Note: the PDK is modified. The flow below ran on IHP SG13G2 with a modified .lib file, in which the cells' delays, pin capacitances and power were randomly rescaled. The results are therefore not those of the original IHP SG13G2. The other PDK files (.lef, .gds, wire RC) are unchanged.

`src/rtl/sprite_blit_writer_if.sv`:
```
// Bus bundle between the game controller / sprite ROM / SPRAM side and the blit writer.
//
// Handshake: the controller raises start for one cycle while busy=0 and done=0;
// the writer accepts it on that clock edge. It then holds busy high until the last
// write slot has completed and pulses done for exactly one cycle. Any start seen
// while busy or done is high is dropped, not queued. The ROM side has no
// back-pressure: rom_dout must be valid a fixed ROM_LATENCY cycles after rom_addr.
// The SPRAM write port takes fb_wr_en/fb_addr/fb_din unconditionally each cycle.
interface sprite_blit_writer_if #(
  parameter int FB_ADDR_WIDTH = 14
);
  logic                     start;
  logic                     mode;
  logic [5:0]               x_word;
  logic [8:0]               y;
  logic [15:0]              fill_word;
  logic                     busy;
  logic                     done;
  logic [7:0]               rom_addr;
  logic [15:0]              rom_dout;
  logic                     fb_wr_en;
  logic [FB_ADDR_WIDTH-1:0] fb_addr;
  logic [15:0]              fb_din;

  // Environment side: controller, sprite ROM and SPRAM together.
  modport master (
    output start, mode, x_word, y, fill_word, rom_dout,
    input  busy, done, rom_addr, fb_wr_en, fb_addr, fb_din
  );

  // Blit writer side.
  modport slave (
    input  start, mode, x_word, y, fill_word, rom_dout,
    output busy, done, rom_addr, fb_wr_en, fb_addr, fb_din
  );
endinterface

```
`src/rtl/sprite_blit_writer.sv`:
```
// Sprite blit writer: streams a 64x64 1bpp sprite (256 words) from the sprite ROM,
// or a constant fill word, into the SPRAM frame buffer at a word-aligned position,
// dropping the writes that fall outside the screen. The blit always takes the same
// number of cycles regardless of clipping.
module sprite_blit_writer #(
  parameter int FB_W_WORDS    = 40,
  parameter int FB_H          = 400,
  parameter int ROM_LATENCY   = 2,
  parameter int FB_ADDR_WIDTH = 14
) (
  input  logic                 clk,
  input  logic                 reset_n,
  sprite_blit_writer_if.slave  bus,
  output logic [1:0]           state_dbg
);

  typedef enum logic [1:0] {
    S_IDLE  = 2'd0,
    S_ISSUE = 2'd1,
    S_DRAIN = 2'd2,
    S_DONE  = 2'd3
  } state_t;

  localparam logic [15:0] FB_W16  = 16'(FB_W_WORDS);
  localparam logic [15:0] FB_H16  = 16'(FB_H);
  localparam logic [7:0]  LAT8    = 8'(ROM_LATENCY);

  state_t state;
  state_t state_nxt;

  // Word counter: runs 0..255 in ISSUE (it is the ROM address), then is reused
  // in DRAIN to count the ROM_LATENCY+1 cycles until the last write lands.
  logic [7:0] k_cnt;

  // Parameters captured when a start is accepted.
  logic        mode_q;
  logic [5:0]  x_q;
  logic [8:0]  y_q;
  logic [15:0] fill_q;

  // Delay line carrying the issued word index alongside the ROM read latency.
  logic [ROM_LATENCY-1:0] pipe_vld;
  logic [7:0]             pipe_idx [ROM_LATENCY];

  // Write port registers.
  logic                     fb_wr_en_q;
  logic [FB_ADDR_WIDTH-1:0] fb_addr_q;
  logic [15:0]              fb_din_q;

  // Combinational outputs of the FSM.
  logic       busy_c;
  logic       done_c;
  logic [7:0] rom_addr_c;

  logic        accept;
  logic        slot_vld;
  logic [7:0]  slot_idx;
  logic [5:0]  slot_row;
  logic [1:0]  slot_col;
  logic [15:0] col_sum;
  logic [15:0] row_sum;
  logic        in_range;

  assign accept = (state == S_IDLE) && bus.start;

  // State register.
  always_ff @(posedge clk) begin
    if (!reset_n) begin
      state <= S_IDLE;
    end else begin
      state <= state_nxt;
    end
  end

  // Next-state logic: ISSUE ends after word 255, DRAIN covers the ROM latency
  // plus the write register stage, DONE is a single cycle.
  always_comb begin
    state_nxt = state;
    case (state)
      S_IDLE:  if (bus.start)          state_nxt = S_ISSUE;
      S_ISSUE: if (k_cnt == 8'd255)    state_nxt = S_DRAIN;
      S_DRAIN: if (k_cnt == LAT8)      state_nxt = S_DONE;
      S_DONE:                          state_nxt = S_IDLE;
      default:                         state_nxt = S_IDLE;
    endcase
  end

  // FSM outputs decoded from the registered state.
  always_comb begin
    busy_c     = 1'b0;
    done_c     = 1'b0;
    rom_addr_c = 8'd0;
    case (state)
      S_ISSUE: begin
        busy_c     = 1'b1;
        rom_addr_c = k_cnt;
      end
      S_DRAIN: busy_c = 1'b1;
      S_DONE:  done_c = 1'b1;
      default: ;
    endcase
  end

  // Word counter: counts in ISSUE and DRAIN; the wrap from 255 to 0 on the
  // ISSUE->DRAIN transition starts the drain count at zero.
  always_ff @(posedge clk) begin
    if (!reset_n) begin
      k_cnt <= 8'd0;
    end else if ((state == S_ISSUE) || (state == S_DRAIN)) begin
      k_cnt <= (state_nxt == S_DONE) ? 8'd0 : k_cnt + 8'd1;
    end else begin
      k_cnt <= 8'd0;
    end
  end

  // Capture the request; later input changes do not disturb a running blit.
  always_ff @(posedge clk) begin
    if (!reset_n) begin
      mode_q <= 1'b0;
      x_q    <= 6'd0;
      y_q    <= 9'd0;
      fill_q <= 16'd0;
    end else if (accept) begin
      mode_q <= bus.mode;
      x_q    <= bus.x_word;
      y_q    <= bus.y;
      fill_q <= bus.fill_word;
    end
  end

  // Index delay line: the word index issued with rom_addr arrives at the last
  // stage in the same cycle as its ROM data.
  always_ff @(posedge clk) begin
    if (!reset_n) begin
      pipe_vld <= '0;
      for (int i = 0; i < ROM_LATENCY; i++) begin
        pipe_idx[i] <= 8'd0;
      end
    end else begin
      pipe_vld[0] <= (state == S_ISSUE);
      pipe_idx[0] <= k_cnt;
      for (int i = 1; i < ROM_LATENCY; i++) begin
        pipe_vld[i] <= pipe_vld[i-1];
        pipe_idx[i] <= pipe_idx[i-1];
      end
    end
  end

  // Destination position of the word in its write slot and the clip decision.
  // Sums are formed 16 bits wide so an off-screen position never wraps back
  // onto the screen.
  always_comb begin
    slot_vld = pipe_vld[ROM_LATENCY-1];
    slot_idx = pipe_idx[ROM_LATENCY-1];
    slot_row = slot_idx[7:2];
    slot_col = slot_idx[1:0];
    col_sum  = {10'd0, x_q} + {14'd0, slot_col};
    row_sum  = {7'd0, y_q} + {10'd0, slot_row};
    in_range = (col_sum < FB_W16) && (row_sum < FB_H16);
  end

  // SPRAM write register: address/data only move on an actual write so they
  // hold their last value between writes.
  always_ff @(posedge clk) begin
    if (!reset_n) begin
      fb_wr_en_q <= 1'b0;
      fb_addr_q  <= '0;
      fb_din_q   <= 16'd0;
    end else begin
      fb_wr_en_q <= slot_vld && in_range;
      if (slot_vld && in_range) begin
        fb_addr_q <= FB_ADDR_WIDTH'(row_sum * FB_W16 + col_sum);
        fb_din_q  <= mode_q ? fill_q : bus.rom_dout;
      end
    end
  end

  assign bus.busy     = busy_c;
  assign bus.done     = done_c;
  assign bus.rom_addr = rom_addr_c;
  assign bus.fb_wr_en = fb_wr_en_q;
  assign bus.fb_addr  = fb_addr_q;
  assign bus.fb_din   = fb_din_q;
  assign state_dbg    = state;

endmodule
```
`src/flat_wrapper.sv`:
```
// flat-port wrapper written by rule: the top's interface ports become plain ports
module sprite_blit_writer_flat 
#(
  parameter int FB_W_WORDS    = 40,
  parameter int FB_H          = 400,
  parameter int ROM_LATENCY   = 2,
  parameter int FB_ADDR_WIDTH = 14
)
  (clk, reset_n, state_dbg, bus_start, bus_mode, bus_x_word, bus_y, bus_fill_word, bus_rom_dout, bus_busy, bus_done, bus_rom_addr, bus_fb_wr_en, bus_fb_addr, bus_fb_din);
  sprite_blit_writer_if #(.FB_ADDR_WIDTH(FB_ADDR_WIDTH)) bus_i ();
  input  logic clk;
  input  logic reset_n;
  output logic [1:0] state_dbg;
  input wire logic [$bits(bus_i.start)-1:0] bus_start;
  input wire logic [$bits(bus_i.mode)-1:0] bus_mode;
  input wire logic [$bits(bus_i.x_word)-1:0] bus_x_word;
  input wire logic [$bits(bus_i.y)-1:0] bus_y;
  input wire logic [$bits(bus_i.fill_word)-1:0] bus_fill_word;
  input wire logic [$bits(bus_i.rom_dout)-1:0] bus_rom_dout;
  output wire logic [$bits(bus_i.busy)-1:0] bus_busy;
  output wire logic [$bits(bus_i.done)-1:0] bus_done;
  output wire logic [$bits(bus_i.rom_addr)-1:0] bus_rom_addr;
  output wire logic [$bits(bus_i.fb_wr_en)-1:0] bus_fb_wr_en;
  output wire logic [$bits(bus_i.fb_addr)-1:0] bus_fb_addr;
  output wire logic [$bits(bus_i.fb_din)-1:0] bus_fb_din;
  assign bus_i.start = bus_start;
  assign bus_i.mode = bus_mode;
  assign bus_i.x_word = bus_x_word;
  assign bus_i.y = bus_y;
  assign bus_i.fill_word = bus_fill_word;
  assign bus_i.rom_dout = bus_rom_dout;
  assign bus_busy = bus_i.busy;
  assign bus_done = bus_i.done;
  assign bus_rom_addr = bus_i.rom_addr;
  assign bus_fb_wr_en = bus_i.fb_wr_en;
  assign bus_fb_addr = bus_i.fb_addr;
  assign bus_fb_din = bus_i.fb_din;
  sprite_blit_writer #(.FB_W_WORDS(FB_W_WORDS), .FB_H(FB_H), .ROM_LATENCY(ROM_LATENCY), .FB_ADDR_WIDTH(FB_ADDR_WIDTH)) u_core (.clk(clk), .reset_n(reset_n), .bus(bus_i), .state_dbg(state_dbg));
endmodule
```
`config.mk`:
```
export PLATFORM = ihp-sg13g2
export DESIGN_NAME = sprite_blit_writer_flat
export DESIGN_NICKNAME = d
export VERILOG_FILES = /design/src/rtl/sprite_blit_writer_if.sv /design/src/rtl/sprite_blit_writer.sv /design/src/flat_wrapper.sv
export SDC_FILE = /design/constraint.sdc
export NUM_CORES = 1
export LEC_CHECK = 0
export BUFFER_PORTS_ARGS = -buffer_cell sg13g2_buf_2
export CORE_ASPECT_RATIO = 1.4
export CORE_MARGIN = 17
export CORE_UTILIZATION = 40
export DETAILED_ROUTE_END_ITERATION = 10
export GPL_ROUTABILITY_DRIVEN = 1
export LIB_FILES = /design/modified/sg13g2_stdcell_typ_1p20V_25C.lib
export PLACE_DENSITY = 0.64
export RECOVER_POWER = 50
export SLEW_MARGIN = 20
export SYNTH_ARGS = -nofsm -noshare
export SYNTH_HDL_FRONTEND = slang
export SYNTH_SLANG_ARGS = --single-unit
```
`constraint.sdc`:
```
create_clock -name clk -period 2.54 [get_ports clk]
set_input_delay 0.635 -clock clk [delete_from_list [all_inputs] [get_ports clk]]
set_output_delay 0.635 -clock clk [all_outputs]
set_load 0.03 [all_outputs]
```
`ihp-sg13g2_excerpts/config.mk`:
```
# From ihp-sg13g2/config.mk (excerpt)
# The design's config.mk overrides what is set with ?=.
export DONT_USE_CELLS += \
sg13g2_lgcp_1 \
sg13g2_sighold \
sg13g2_slgcp_1 \
sg13g2_dfrbp_2
export CORE_MARGIN ?= 17.5
export PLACE_DENSITY ?= 0.65
export MIN_ROUTING_LAYER    ?= Metal2
export MAX_ROUTING_LAYER    ?= Metal5
```
`ihp-sg13g2_excerpts/tech.lef`:
```
# From ihp-sg13g2/lef/sg13g2_tech.lef (excerpt)
LAYER Metal1
  TYPE ROUTING ;
  DIRECTION HORIZONTAL ;
  PITCH 0.42 ;
  WIDTH 0.16 ;
END Metal1
LAYER Metal2
  TYPE ROUTING ;
  DIRECTION VERTICAL ;
  PITCH 0.48 ;
  WIDTH 0.20 ;
END Metal2
LAYER Metal3
  TYPE ROUTING ;
  DIRECTION HORIZONTAL ;
  PITCH 0.42 ;
  WIDTH 0.20 ;
END Metal3
LAYER Metal4
  TYPE ROUTING ;
  DIRECTION VERTICAL ;
  PITCH 0.48 ;
  WIDTH 0.20 ;
END Metal4
LAYER Metal5
  TYPE ROUTING ;
  DIRECTION HORIZONTAL ;
  PITCH 0.42 ;
  WIDTH 0.20 ;
END Metal5
# From ihp-sg13g2/lef/sg13g2_stdcell.lef (excerpt)
SITE CoreSite
  CLASS CORE ;
  SIZE 0.48 BY 3.78 ;
END CoreSite
```
`ihp-sg13g2_excerpts/setRC.tcl`:
```
# From ihp-sg13g2/setRC.tcl (excerpt)
# Resistance in kohm and capacitance in pF, per um of wire. Final timing uses extracted values instead.
set_layer_rc -layer Metal2 -resistance 2.53519E-03 -capacitance 1.69121E-04
set_layer_rc -layer Metal3 -resistance 1.54329E-03 -capacitance 1.82832E-04
set_layer_rc -layer Metal4 -resistance 6.31424E-04 -capacitance 1.66454E-04
set_layer_rc -layer Metal5 -resistance 6.84051E-04 -capacitance 8.57431E-05
set_wire_rc -signal -resistance 2.07259E-03 -capacitance 1.73072E-04
set_wire_rc -clock -resistance 2.48603E-03 -capacitance 1.44812E-04
```
`ihp-sg13g2_excerpts/modified/cells.lib`:
```
/* modified .lib (not the original values) */
/* Excerpt of the modified library that the flow read. Cells: for some kinds of gate, the type with
   the most instances after synthesis of the first run. It also covers part of the worst setup path
   after layout of the first run. Delay tables are given for some arcs of that path, cut to the rows
   and columns near its slews and loads. Of an arc's conditions, only those that set its delay on
   the path are kept. Further tables are examples, with their first few index points only.
   Everything else is left out. */
/* /design/modified/sg13g2_stdcell_typ_1p20V_25C.lib (modified) */
library (sg13g2_stdcell_typ_1p20V_25C) {
  delay_model : table_lookup;
  capacitive_load_unit (1,pf);
  leakage_power_unit : "1pW";
  time_unit : "1ns";
  voltage_unit : "1V";
  input_threshold_pct_fall : 50;
  input_threshold_pct_rise : 50;
  nom_voltage : 1.2;
  output_threshold_pct_fall : 50;
  output_threshold_pct_rise : 50;
  slew_lower_threshold_pct_fall : 20;
  slew_lower_threshold_pct_rise : 20;
  slew_upper_threshold_pct_fall : 80;
  slew_upper_threshold_pct_rise : 80;
  power_lut_template (POWER_7x7ds1) {
    variable_1 : input_transition_time;
    variable_2 : total_output_net_capacitance;
  }
  lu_table_template (TIMING_DELAY_7x7ds1) {
    variable_1 : input_net_transition;
    variable_2 : total_output_net_capacitance;
  }
  power_lut_template (passive_POWER_7x1ds1) {
    variable_1 : input_transition_time;
  }
  cell (sg13g2_a21oi_1) {
    area : 9.072;
    cell_leakage_power : 282.758;
    pin (Y) {
      direction : "output";
      function : "!((A1*A2)+B1)";
      max_capacitance : 0.3;
      internal_power () {
        related_pin : "B1";
        rise_power (POWER_7x7ds1) {
          index_1 ("0.0186, 0.0966, 0.174");
          index_2 ("0.001, 0.0234");
          values ( \
            "0.00149925, 0.00179838", \
            "0.00145951, 0.00163201", \
            "0.00156246, 0.00158083" \
          );
        }
      }
    }
    pin (A1) {
      direction : "input";
      capacitance : 0.00316462;
    }
    pin (A2) {
      direction : "input";
      capacitance : 0.00320196;
    }
    pin (B1) {
      direction : "input";
      capacitance : 0.0030222;
    }
  }
  cell (sg13g2_a221oi_1) {
    area : 14.5152;
    pin (Y) {
      direction : "output";
      function : "!((A1*A2)+(B1*B2)+C1)";
      max_capacitance : 0.3;
      timing () {
        related_pin : "A2";
        timing_sense : negative_unate;
        timing_type : combinational;
        when : "(A1 * B1 * !B2 * !C1)";
        cell_rise (TIMING_DELAY_7x7ds1) {
          index_1 ("0.0186, 0.0966");
          index_2 ("0.001, 0.0234");
          values ( \
            "0.0842209, 0.225978", \
            "0.10571, 0.24836" \
          );
        }
      }
    }
    pin (A1) {
      direction : "input";
      capacitance : 0.00311488;
    }
    pin (A2) {
      direction : "input";
      capacitance : 0.00315259;
    }
    pin (B1) {
      direction : "input";
      capacitance : 0.00307076;
    }
    pin (B2) {
      direction : "input";
      capacitance : 0.00317162;
    }
    pin (C1) {
      direction : "input";
      capacitance : 0.0029987;
    }
  }
  cell (sg13g2_and2_1) {
    area : 9.072;
    cell_leakage_power : 396.317;
    pin (X) {
      direction : "output";
      function : "(A*B)";
      max_capacitance : 0.3;
      timing () {
        related_pin : "A";
        timing_sense : positive_unate;
        timing_type : combinational;
        cell_rise (TIMING_DELAY_7x7ds1) {
          index_1 ("0.0186, 0.0966, 0.174");
          index_2 ("0.001, 0.0234");
          values ( \
            "0.0576788, 0.117521", \
            "0.0856839, 0.146373", \
            "0.104062, 0.16547" \
          );
        }
      }
    }
    pin (A) {
      direction : "input";
      capacitance : 0.00272054;
    }
    pin (B) {
      direction : "input";
      capacitance : 0.00271365;
    }
  }
  cell (sg13g2_buf_1) {
    area : 7.2576;
    cell_leakage_power : 144.515;
    pin (X) {
      direction : "output";
      function : "A";
      max_capacitance : 0.3;
      timing () {
        related_pin : "A";
        timing_sense : positive_unate;
        timing_type : combinational;
        cell_fall (TIMING_DELAY_7x7ds1) {
          index_1 ("0.0186, 0.0966");
          index_2 ("0.001, 0.0234, 0.039");
          values ( \
            "0.0490094, 0.100339, 0.13278", \
            "0.0794976, 0.132186, 0.164689" \
          );
        }
      }
    }
    pin (A) {
      direction : "input";
      capacitance : 0.00323665;
    }
  }
  cell (sg13g2_dfrbpq_1) {
    area : 48.9888;
    cell_leakage_power : 765.774;
    pin (Q) {
      direction : "output";
      function : "IQ";
      max_capacitance : 0.3;
      timing () {
        related_pin : "CLK";
        timing_sense : non_unate;
        timing_type : rising_edge;
        cell_fall (TIMING_DELAY_7x7ds1) {
          index_1 ("0.0186, 0.0966, 0.174");
          index_2 ("0.001, 0.0234");
          values ( \
            "0.0879424, 0.119197", \
            "0.10938, 0.140706", \
            "0.123791, 0.155101" \
          );
        }
      }
    }
    pin (CLK) {
      direction : "input";
      capacitance : 0.00404373;
      internal_power () {
        rise_power (passive_POWER_7x1ds1) {
          index_1 ("0.0186, 0.0966");
          values ( \
            "0.0109363, 0.0105539" \
          );
        }
      }
    }
    pin (D) {
      direction : "input";
      capacitance : 0.00207265;
    }
    pin (RESET_B) {
      direction : "input";
      capacitance : 0.00742652;
    }
    ff (IQ,IQN) {
      clear : "RESET_B'";
      clocked_on : "CLK";
      next_state : "D";
    }
  }
  cell (sg13g2_inv_1) {
    area : 5.4432;
    cell_leakage_power : 140.497;
    pin (Y) {
      direction : "output";
      function : "!(A)";
      max_capacitance : 0.3;
      timing () {
        related_pin : "A";
        timing_sense : negative_unate;
        timing_type : combinational;
        cell_rise (TIMING_DELAY_7x7ds1) {
          index_1 ("0.0186, 0.0966");
          index_2 ("0.001, 0.0234");
          values ( \
            "0.0127501, 0.0526361", \
            "0.0246967, 0.078975" \
          );
        }
      }
    }
    pin (A) {
      direction : "input";
      capacitance : 0.00384238;
    }
  }
  cell (sg13g2_mux2_1) {
    area : 18.144;
    cell_leakage_power : 453.264;
    pin (X) {
      direction : "output";
      function : "(!S*A0)+(S*A1)";
      max_capacitance : 0.3;
      timing () {
        related_pin : "A0";
        timing_sense : positive_unate;
        timing_type : combinational;
        cell_rise (TIMING_DELAY_7x7ds1) {
          index_1 ("0.0186, 0.0966");
          index_2 ("0.001, 0.0234, 0.039");
          values ( \
            "0.0653205, 0.123709, 0.160411", \
            "0.0946831, 0.153347, 0.190128" \
          );
        }
      }
    }
    pin (A0) {
      direction : "input";
      capacitance : 0.0030308;
    }
    pin (A1) {
      direction : "input";
      capacitance : 0.00314422;
    }
    pin (S) {
      direction : "input";
      capacitance : 0.00550484;
    }
  }
  cell (sg13g2_nand2_1) {
    area : 7.2576;
    cell_leakage_power : 156.804;
    pin (Y) {
      direction : "output";
      function : "!(A*B)";
      max_capacitance : 0.3;
      internal_power () {
        related_pin : "B";
        rise_power (POWER_7x7ds1) {
          index_1 ("0.0186, 0.0966");
          index_2 ("0.001, 0.0234");
          values ( \
            "0.00157288, 0.00169185", \
            "0.00144987, 0.00158208" \
          );
        }
      }
    }
    pin (A) {
      direction : "input";
      capacitance : 0.00291479;
    }
    pin (B) {
      direction : "input";
      capacitance : 0.0030079;
    }
  }
  cell (sg13g2_nand2_2) {
    area : 10.8864;
    pin (Y) {
      direction : "output";
      function : "!(A*B)";
      max_capacitance : 0.6;
      timing () {
        related_pin : "B";
        timing_sense : negative_unate;
        timing_type : combinational;
        cell_fall (TIMING_DELAY_7x7ds1) {
          index_1 ("0.0186, 0.0966, 0.174");
          index_2 ("0.001, 0.0468");
          values ( \
            "0.0301858, 0.119867", \
            "0.0516199, 0.153138", \
            "0.0636537, 0.181533" \
          );
        }
      }
    }
    pin (A) {
      direction : "input";
      capacitance : 0.00564754;
    }
    pin (B) {
      direction : "input";
      capacitance : 0.00577026;
    }
  }
  cell (sg13g2_nor2_1) {
    area : 7.2576;
    cell_leakage_power : 131.848;
    pin (Y) {
      direction : "output";
      function : "!(A+B)";
      max_capacitance : 0.3;
    }
    pin (A) {
      direction : "input";
      capacitance : 0.00398329;
    }
    pin (B) {
      direction : "input";
      capacitance : 0.00382397;
    }
  }
  cell (sg13g2_nor2b_2) {
    area : 12.7008;
    pin (Y) {
      direction : "output";
      function : "!(A+!B_N)";
      max_capacitance : 0.6;
      timing () {
        related_pin : "B_N";
        timing_sense : positive_unate;
        timing_type : combinational;
        cell_rise (TIMING_DELAY_7x7ds1) {
          index_1 ("0.0186, 0.0966");
          index_2 ("0.001, 0.0468, 0.078");
          values ( \
            "0.0824852, 0.224681, 0.318969", \
            "0.122413, 0.264733, 0.359321" \
          );
        }
      }
    }
    pin (A) {
      direction : "input";
      capacitance : 0.00742986;
    }
    pin (B_N) {
      direction : "input";
      capacitance : 0.00351142;
    }
  }
  cell (sg13g2_o21ai_1) {
    area : 9.072;
    cell_leakage_power : 331.797;
    pin (Y) {
      direction : "output";
      function : "!((A1+A2)*B1)";
      max_capacitance : 0.3;
      timing () {
        related_pin : "A2";
        timing_sense : negative_unate;
        timing_type : combinational;
        cell_rise (TIMING_DELAY_7x7ds1) {
          index_1 ("0.0186, 0.0966");
          index_2 ("0.001, 0.0234");
          values ( \
            "0.0380145, 0.140637", \
            "0.0571333, 0.163795" \
          );
        }
      }
    }
    pin (A1) {
      direction : "input";
      capacitance : 0.00397843;
    }
    pin (A2) {
      direction : "input";
      capacitance : 0.00394191;
    }
    pin (B1) {
      direction : "input";
      capacitance : 0.00378736;
    }
  }
  cell (sg13g2_or2_1) {
    area : 9.072;
    cell_leakage_power : 217.152;
    pin (X) {
      direction : "output";
      function : "(A+B)";
      max_capacitance : 0.3;
      timing () {
        related_pin : "A";
        timing_sense : positive_unate;
        timing_type : combinational;
        cell_rise (TIMING_DELAY_7x7ds1) {
          index_1 ("0.0186, 0.0966");
          index_2 ("0.001, 0.0234");
          values ( \
            "0.0343837, 0.074628", \
            "0.0570535, 0.0976171" \
          );
        }
      }
    }
    pin (A) {
      direction : "input";
      capacitance : 0.00249344;
    }
    pin (B) {
      direction : "input";
      capacitance : 0.00232009;
    }
  }
  cell (sg13g2_tiehi) {
    area : 7.2576;
    cell_leakage_power : 139.359;
    pin (L_HI) {
      direction : "output";
      function : "1";
    }
  }
  cell (sg13g2_xnor2_1) {
    area : 14.5152;
    cell_leakage_power : 543.4;
    pin (Y) {
      direction : "output";
      function : "!(A^B)";
      max_capacitance : 0.3;
      timing () {
        related_pin : "A";
        timing_sense : non_unate;
        timing_type : combinational;
        cell_fall (TIMING_DELAY_7x7ds1) {
          index_1 ("0.174, 0.3294");
          index_2 ("0.039, 0.0648");
          values ( \
            "0.283026, 0.392204", \
            "0.344156, 0.460037" \
          );
        }
      }
    }
    pin (A) {
      direction : "input";
      capacitance : 0.00730833;
    }
    pin (B) {
      direction : "input";
      capacitance : 0.0066148;
    }
  }
}
```
Results with the modified .lib:
# Use of the excerpt's cells after synthesis of the first run

Cells by type:

| library cell     | count | area of all instances (um^2) |
|---|---|---|
| dfrbpq_1         | 91    | 4458.0 |
| nand2_1          | 88    | 638.7 |
| a21oi_1          | 75    | 680.4 |
| nor2_1           | 63    | 457.2 |
| o21ai_1          | 58    | 526.2 |
| buf_1            | 39    | 283.0 |
| xnor2_1          | 37    | 537.1 |
| and2_1           | 33    | 299.4 |
| inv_1            | 17    | 92.5 |
| a221oi_1         | 12    | 174.2 |
| mux2_1           | 4     | 72.6 |
| or2_1            | 4     | 36.3 |
| nand2_2          | 2     | 21.8 |
| nor2b_2          | 1     | 12.7 |
| tiehi            | 1     | 7.3 |
| other types (23) | 165   | 1770.6 |
| all cells        | 690   | 10067.8 |

# Worst setup path after layout of the first run, arc by arc

Loads are pin plus wire capacitance. Wire resistance can move a delay away from a plain table lookup.

Kind: register -> register
Launch clock arrival: 0.3169 ns

Arcs:

| library cell | timing arc | transitions | input wire delay (ns) | input slew (ns) | load capacitance (pF) | arc delay (ns) |
|---|---|---|---|---|---|---|
| dfrbpq_1     | CLK->Q     | rise->fall  | 0.0000                | 0.0300          | 0.0193                | 0.1166 |
| buf_1        | A->X       | fall->fall  | 0.0002                | 0.0382          | 0.0214                | 0.1037 |
| nand3_1      | C->Y       | fall->rise  | 0.0001                | 0.0693          | 0.0038                | 0.0541 |
| nand3_1      | C->Y       | rise->fall  | 0.0000                | 0.0399          | 0.0154                | 0.1371 |
| nor3_1       | C->Y       | fall->rise  | 0.0002                | 0.1349          | 0.0183                | 0.2645 |
| xnor2_1      | A->Y       | rise->fall  | 0.0002                | 0.2772          | 0.0406                | 0.3304 |
| nor3_1       | A->Y       | fall->rise  | 0.0004                | 0.2748          | 0.0050                | 0.1793 |
| o21ai_1      | A1->Y      | rise->fall  | 0.0000                | 0.1422          | 0.0042                | 0.0643 |
| a221oi_1     | A2->Y      | fall->rise  | 0.0000                | 0.0378          | 0.0118                | 0.1577 |
| nand4_1      | C->Y       | rise->fall  | 0.0001                | 0.1474          | 0.0184                | 0.2359 |
| a21oi_2      | B1->Y      | fall->rise  | 0.0002                | 0.2093          | 0.0092                | 0.0832 |
| nand2_2      | B->Y       | rise->fall  | 0.0000                | 0.0644          | 0.0167                | 0.0758 |
| o21ai_1      | A2->Y      | fall->rise  | 0.0001                | 0.0690          | 0.0038                | 0.0635 |
| nor2b_2      | B_N->Y     | rise->rise  | 0.0000                | 0.0516          | 0.0030                | 0.1055 |

Arrival time: 2.2900 ns
Data required time: 2.8078 ns
Slack: 0.5177 ns

Results with the modified .lib:
==> qor.yml, run 1 <==
top_level_ports: 94
ctsResizeCount: 0
cp-end-kind: "register"
max_stage_delay_ns: 0.33
antenna_found_initial: 0
finalWirelength_um: 19400
ys_seq_elements: 91
p_sw_uw: 811
finish.instance_area_sq_um: 12300
fill_cells: 1532
dpl_cell_area_sq_um: 11500
clkPwrFrac_pct: 35.9
slew_viol_final: 0
vias_per_cell: 5.46
r2r-start: "u_core.pipe_idx[0][12]"
antenna_left: 0
grt_pass1_wl_um: 31100
skew_ns: 0.0201
post-route-period-util_pct: 79.6
syn_area_sq_um: 10100
cts_max_path_buffers: 2
violations: "fanout limit"
path_clk_slew_ns: 0.03
holdBufCountCts: 0
holdCritStartpoint: "u_core.pipe_idx[0][2]"
cp_max_fo: 8
ff2ff_setup_slack_ns: 0.52
drtPass1Iterations: 4
grt_setup_unrepaired: "no"
cts_tree: "built"
path_class: "register to register"
hold_depth: 1
cpMaxStageDelayCell: "xnor2_1"
nets: 952
slew_headroom_pct: 83.8
powerDensity_nw_per_um2: 297
drive_above_1_share_pct: 10.3
dieArea_sq_um: 37300
syn_to_final_growth_pct: 21.9
outcome: "complete, but fails checks"
clock-sinks: 91
gp_congestion: 0.529
tns_ns: 0
p_leak_uw: 1.88
dp.final_hpwl_um: 15600
worstPathCellList: "buf_1 -> nand3_1 -> nand3_1 -> nor3_1 -> xnor2_1 -> nor3_1 -> o21ai_1 -> a221oi_1 -> nand4_1 -> a21oi_2 -> nand2_2 -> o21ai_1 -> nor2b_2"
synth_common_cells: "91 x dfrbpq_1, 88 x nand2_1, 75 x a21oi_1"
synthCells: 690
hold_end: "u_core.pipe_idx[0][10]"
rows: 49
core-area_sq_um: 24700
synth_area_per_cell_sq_um: 14.6
final-setup-viol-count: 0
overflow: 0
synth_cell_types: 38
root_buffer: "buf_8"
seq_area_frac_synth_pct: 44.3
r2r_end: "u_core.bus.fb_addr[13]"
wl_per_cell_um: 21.4
die_x_um: 168
hold_viol: 0
p_comb_share_pct: 8.8
period_minus_slack_ns: 2.02
grt_pass1_vias: 4985
power_frac_seq_pct: 55.3
maxCapViolCount: 0
synth_top_area_cell: "dfrbpq_1"
drv_fanout: 1
required_ns: 2.81
grt_usage_pct: 7.27
cts_max_level: 4
worstMarginPinSlew_ns: 0.405
intPower_uw: 2830
worstSetupStartpointType: "register"
hold_path_class: "register to register"
initialDrtViolationCount: 297
clkLatencyLatePin_ns: 0.34
port_buffers: 93
cts_setup_buffers: 0
vias: 4940
reg2reg_depth: 13
route.detailed.drc: 0
die_h_um: 222
cp.arrival_ns: 2.29
diodes: 0
yosysTopAreaCellShare_pct: 44.3
yosysMostFrequentCell: "dfrbpq_1"
synth_ff_type: "dfrbpq_1"
ys_top_cells_by_area: "dfrbpq_1 44%, a21oi_1 6.8%, nand2_1 6.3%, xnor2_1 5.3%, o21ai_1 5.2%"
floorplan.initialDensity_pct: 40.7
nWellTaps: 0
fmax_mhz: 494
ys_warn_count: 1
grt_max_degree: 17
swShare_pct: 22.3
cts_buffers: 17
ir_drop_mv: 4.68
## per-layer routing
layer	GRT usage (%)	wire length, um	up-vias	share of wire [%]
Metal2	20.8	11500	2138	60
Metal4	0	467	0	2.4
Metal3	9.73	7340	79	38
Metal5	0	0	-	0
Metal1	-	-	2723	-
## cell families (layout without fill, tap and decap cells)
logic type / count (synthesis) / count (layout) / share of synthesized area [%]
mux: 4 / 4 / 0.721
other cells: 1 / 91 / 0.0721
simple gates: 319 / 319 / 26.9
compound gates: 161 / 161 / 15.6
xor+xnor: 50 / 50 / 7.21
buf+inv: 64 / 188 / 5.17
flops: 91 / 91 / 44.3
## registers in the layout (all words and copies together) (netlist names), 6 cells and up
register            flops
u_core.bus.fb_din      16
u_core.fill_q          16
u_core.pipe_idx        16
u_core.bus.fb_addr     14
u_core.y_q              9
u_core.k_cnt            8
u_core.x_q              6
## cells in the final DEF, fill, tap and decap left out, drive strengths merged
master    n
or4       2
or2       7
xnor2    37
and3      3
inv      22
tiehi    91
mux2      4
xor2     13
nor3     16
nand3b    3
nand3    27
nor2     63
and2     33
nor2b    21
buf     166
o21ai    58
a22oi     8
a221oi   12
nand2b   44
a21o      7
nand4     4
dfrbpq   91
or3       1
nor4      3
and4      2
nand2    90
a21oi    76
## critical path, delay by kind of cell, from the launching register on
kind	cells	cell delay (ns)
AOI/OAI and AO/OA	4	0.36
DFF	1	0.12
buffers and inverters	1	0.10
and+or+nand+nor	7	1.06
xor gates and xnor gates	1	0.33
## final cells by class
class | instances | area (sq um) | area share (%)
multi-input combinational | 534 | 5080 | 41.4
sequential | 91 | 4460 | 36.3
timing repair buffer | 149 | 1200 | 9.79
clock buffer | 17 | 749 | 6.11
tie | 91 | 660 | 5.38
inverter | 17 | 92.5 | 0.754
clock inverter | 5 | 27.2 | 0.222
## power by group through the flow
stage	Combinational (uW)	Clock [uW]	Sequential (uW)
2_1_floorplan	229	0	2040
3_3_place_gp	322	0	2030
3_5_place_dp	324	0	2030
4_1_cts	325	1330	2010
5_1_grt	363	1390	2020
6_report	322	1310	2010
## through the flow
| step | worst slack (ns) | hold WS, ns | util, % | power (uW) | cells |
|---|---|---|---|---|---|
| 3_3_place_gp | 0.518 | 0.160 | 46.7 | 2350 | 882 |
| 5_1_grt | 0.327 | 0.162 | 49.6 | 3770 | 904 |
| 4_1_cts | 0.532 | 0.162 | 49.9 | 3670 | 904 |
| 2_1_floorplan | 0.718 | 0.159 | - | 2260 | 780 |
| 3_5_place_dp | 0.504 | 0.161 | 46.7 | 2360 | 882 |
| 6_report | 0.518 | 0.164 | 49.6 | 3640 | 904 |
## worst max path at each step
stage                                start                      to  slack [ns]
CTS                 u_core.pipe_idx[0][12]  u_core.bus.fb_addr[13]        0.53
detailed placement  u_core.pipe_idx[0][12]  u_core.bus.fb_addr[13]        0.50
global route        u_core.pipe_idx[0][12]  u_core.bus.fb_addr[13]        0.33
finish              u_core.pipe_idx[0][12]  u_core.bus.fb_addr[13]        0.52
floorplan                    u_core.y_q[2]  u_core.bus.fb_addr[13]        0.72
global placement    u_core.pipe_idx[0][12]  u_core.bus.fb_addr[13]        0.52
(Power assumes the default switching activity.)
==> inputs of run 2 (changes only) <==
--- a/config.mk
+++ b/config.mk
@@ -5,6 +5,7 @@
 export SDC_FILE = /design/constraint.sdc
 export NUM_CORES = 1
 export LEC_CHECK = 0
+export ABC_AREA = 1
 export BUFFER_PORTS_ARGS = -buffer_cell sg13g2_buf_2
 export CORE_ASPECT_RATIO = 1.4
 export CORE_MARGIN = 17
@@ -12,7 +13,7 @@
 export DETAILED_ROUTE_END_ITERATION = 10
 export GPL_ROUTABILITY_DRIVEN = 1
 export LIB_FILES = /design/modified/sg13g2_stdcell_typ_1p20V_25C.lib
-export PLACE_DENSITY = 0.64
+export PLACE_DENSITY = 0.65
 export RECOVER_POWER = 50
 export SLEW_MARGIN = 20
 export SYNTH_ARGS = -nofsm -noshare
==> constraint.sdc (replaced) <==
create_clock -name clk -period 2.05 [get_ports clk]
set_input_delay 0.5125 -clock clk [delete_from_list [all_inputs] [get_ports clk]]
set_output_delay 0.5125 -clock clk [all_outputs]
set_load 0.03 [all_outputs]
Results with the modified .lib:
==> run 2 against run 1 <==
- the run still ends with fanout limit unresolved
- die area fell by 9.5%
- core utilization increased by 1.6 points
- largest cell class is now flip-flops and latches
- synthesized cell count shrank 9.3%
- critical endpoint is now u_core.bus.fb_addr[10]
==> qor.yml, run 2 <==
outcome: "complete, but fails checks"
violations: "fanout limit"
synth_ff_type: "dfrbpq_1"
cts_max_path_buffers: 2
synthCells: 626
p_sw_uw: 1030
port_buffers: 93
syn_area_sq_um: 8910
yosysMostFrequentCell: "inv_1"
power_frac_seq_pct: 55.4
worstSetupStartpointType: "register"
ir_drop_mv: 3.98
regArea_sq_um: 4460
intPower_uw: 3510
drv_fanout: 1
core-area_sq_um: 21900
synth_top_area_cell: "dfrbpq_1"
nets: 888
drtPass1Iterations: 4
ys_top_cells_by_area: "dfrbpq_1 50%, o21ai_1 9.4%, a21oi_1 8.5%, inv_1 7.0%, nand2_1 6.7%"
diodes: 0
nWellTaps: 0
finalWirelength_um: 16300
root_buffer: "buf_8"
gp_congestion: 0.520
cp_max_fo: 8
path_clk_slew_ns: 0.03
dp.final_hpwl_um: 13300
finish.instance_area_sq_um: 11200
yosysTopAreaCellShare_pct: 50.0
vias_per_cell: 5.04
swShare_pct: 22.7
grt_pass1_vias: 4292
grt_usage_pct: 6.74
wl_per_cell_um: 19.4
top_level_ports: 94
drt-metal2-wl_um: 9910
cts_tree: "built"
overflow: 0
ys_warn_count: 1
cpMaxStageDelayCell: "buf_1"
cts_setup_buffers: 0
final_common_cell: "inv_1"
antenna_found_initial: 0
drive_above_1_share_pct: 18.1
seq_area_frac_synth_pct: 50.0
required_ns: 2.30
period_minus_slack_ns: 1.61
rows: 46
worstMarginPinSlew_ns: 0.356
skew_ns: 0.00780
antenna_left: 0
wl_metal3_um: 6070
powerDensity_nw_per_um2: 405
hold_viol: 0
fmax_mhz: 621
post-route-period-util_pct: 78.5
fill_cells: 1332
vias: 4234
holdBufCountCts: 0
die_x_um: 160
clkLatencyLatePin_ns: 0.33
route.detailed.drc: 0
hold_path_class: "register to register"
cp.arrival_ns: 1.86
maxCapViolCount: 0
multi_input_area_sq_um: 3580
clock-sinks: 91
slew_headroom_pct: 85.8
cp-end-kind: "register"
clkPwrFrac_pct: 35.6
floorplan.initialDensity_pct: 40.8
path_class: "register to register"
p_leak_uw: 1.62
synth_cell_types: 28
dpl_cell_area_sq_um: 10500
die_h_um: 211
ctsResizeCount: 0
slew_viol_final: 0
dieArea_sq_um: 33700
grt_setup_unrepaired: "no"
grt_pass1_wl_um: 26300
grt_max_degree: 17
synth_common_cells: "114 x inv_1, 92 x o21ai_1, 91 x dfrbpq_1"
initialDrtViolationCount: 180
worstPathCellList: "nand2_2 -> inv_2 -> a21oi_2 -> o21ai_1 -> a21oi_2 -> o21ai_1 -> a21oi_2 -> nor2_2 -> nand2_2 -> nand2_2 -> inv_2 -> nand2_1 -> a21oi_1 -> nor2_2 -> buf_1 -> buf_1 -> o21ai_1 -> a21oi_1"
p_comb_share_pct: 9.0
ys_seq_elements: 91
synth_area_per_cell_sq_um: 14.2
dr_wl_metal4_um: 283
cts_max_level: 4
tns_ns: 0
syn_to_final_growth_pct: 25.8
final-setup-viol-count: 0
max_stage_delay_ns: 0.21
cts_buffers: 17
layout_common_cells: "119 x inv_1, 92 x o21ai_1, 91 x dfrbpq_1, 91 x tiehi, 85 x buf_2"
## run 2: cell count changes after synthesis, moves of 9 or more
cell,previous run,this run
a221oi_1,12,0
nor2_1,63,18
xor2_1,13,3
and2_1,33,1
buf_1,39,25
o21ai_1,58,92
nand2b_1,44,15
nor2b_1,20,2
xnor2_1,37,8
inv_1,17,114
a21oi_1,75,84
a21oi_2,1,14
nand2_2,2,22
## run 2: cell type report
class	count	share of cell area, %
sequential	91	39.7
multi-input combinational	389	31.9
timing repair buffer	131	9.85
clock buffer	17	6.68
tie	91	5.89
inverter	116	5.66
clock inverter	5	0.243
## run 2: final timing paths
path / end / cells after the start / start / slack [ns]
max: u_core.bus.fb_addr[10] / 18 / u_core.y_q[0] / 0.44
min: u_core.pipe_idx[0][10] / 2 / u_core.pipe_idx[0][2] / 0.15
max reg2reg: u_core.bus.fb_addr[10] / 18 / u_core.y_q[0] / 0.44
min reg2reg: u_core.pipe_idx[0][10] / 2 / u_core.pipe_idx[0][2] / 0.15
## run 2: metal layers
layer / vias to the layer above / track usage (%) / part of all wire, %
Metal1: 2399 / - / -
Metal2: 1791 / 18.9 / 61
Metal3: 41 / 9.19 / 37
Metal4: 3 / 0 / 1.7
Metal5: - / 0 / 0.18
## run 2: worst max-delay path: cells and delay by family (launching register included)
kind | cells | cell delay [ns]
compound gates | 8 | 0.56
buf+inv | 4 | 0.46
simple gates | 6 | 0.40
flops | 1 | 0.12
## run 2: cell families after synthesis
| group | count (synthesis) | share of synthesized area, % |
|---|---|---|
| xor gates and xnor gates | 11 | 1.79 |
| AOI/OAI and AO/OA | 190 | 20.2 |
| and+or+nand+nor | 188 | 18.2 |
| buffers and inverters | 145 | 9.73 |
| DFF | 91 | 50.0 |
| other | 1 | 0.0814 |
## run 2: power by group through the flow
stage	combinational, uW	clock [uW]	sequential [uW]
2_1_floorplan	274	0	2550
3_3_place_gp	401	0	2530
3_5_place_dp	409	0	2540
4_1_cts	411	1660	2510
5_1_grt	460	1730	2520
6_report	407	1620	2510
## run 2: per-stage QoR
stage | setup slack [ns] | cells | util [%] | hold WS (ns) | power (uW)
3_5_place_dp | 0.459 | 818 | 47.9 | 0.153 | 2950
5_1_grt | 0.291 | 840 | 51.3 | 0.164 | 4700
2_1_floorplan | 0.664 | 716 | - | 0.149 | 2820
6_report | 0.441 | 840 | 51.3 | 0.154 | 4540
3_3_place_gp | 0.521 | 818 | 47.9 | 0.151 | 2930
4_1_cts | 0.442 | 840 | 51.4 | 0.143 | 4580
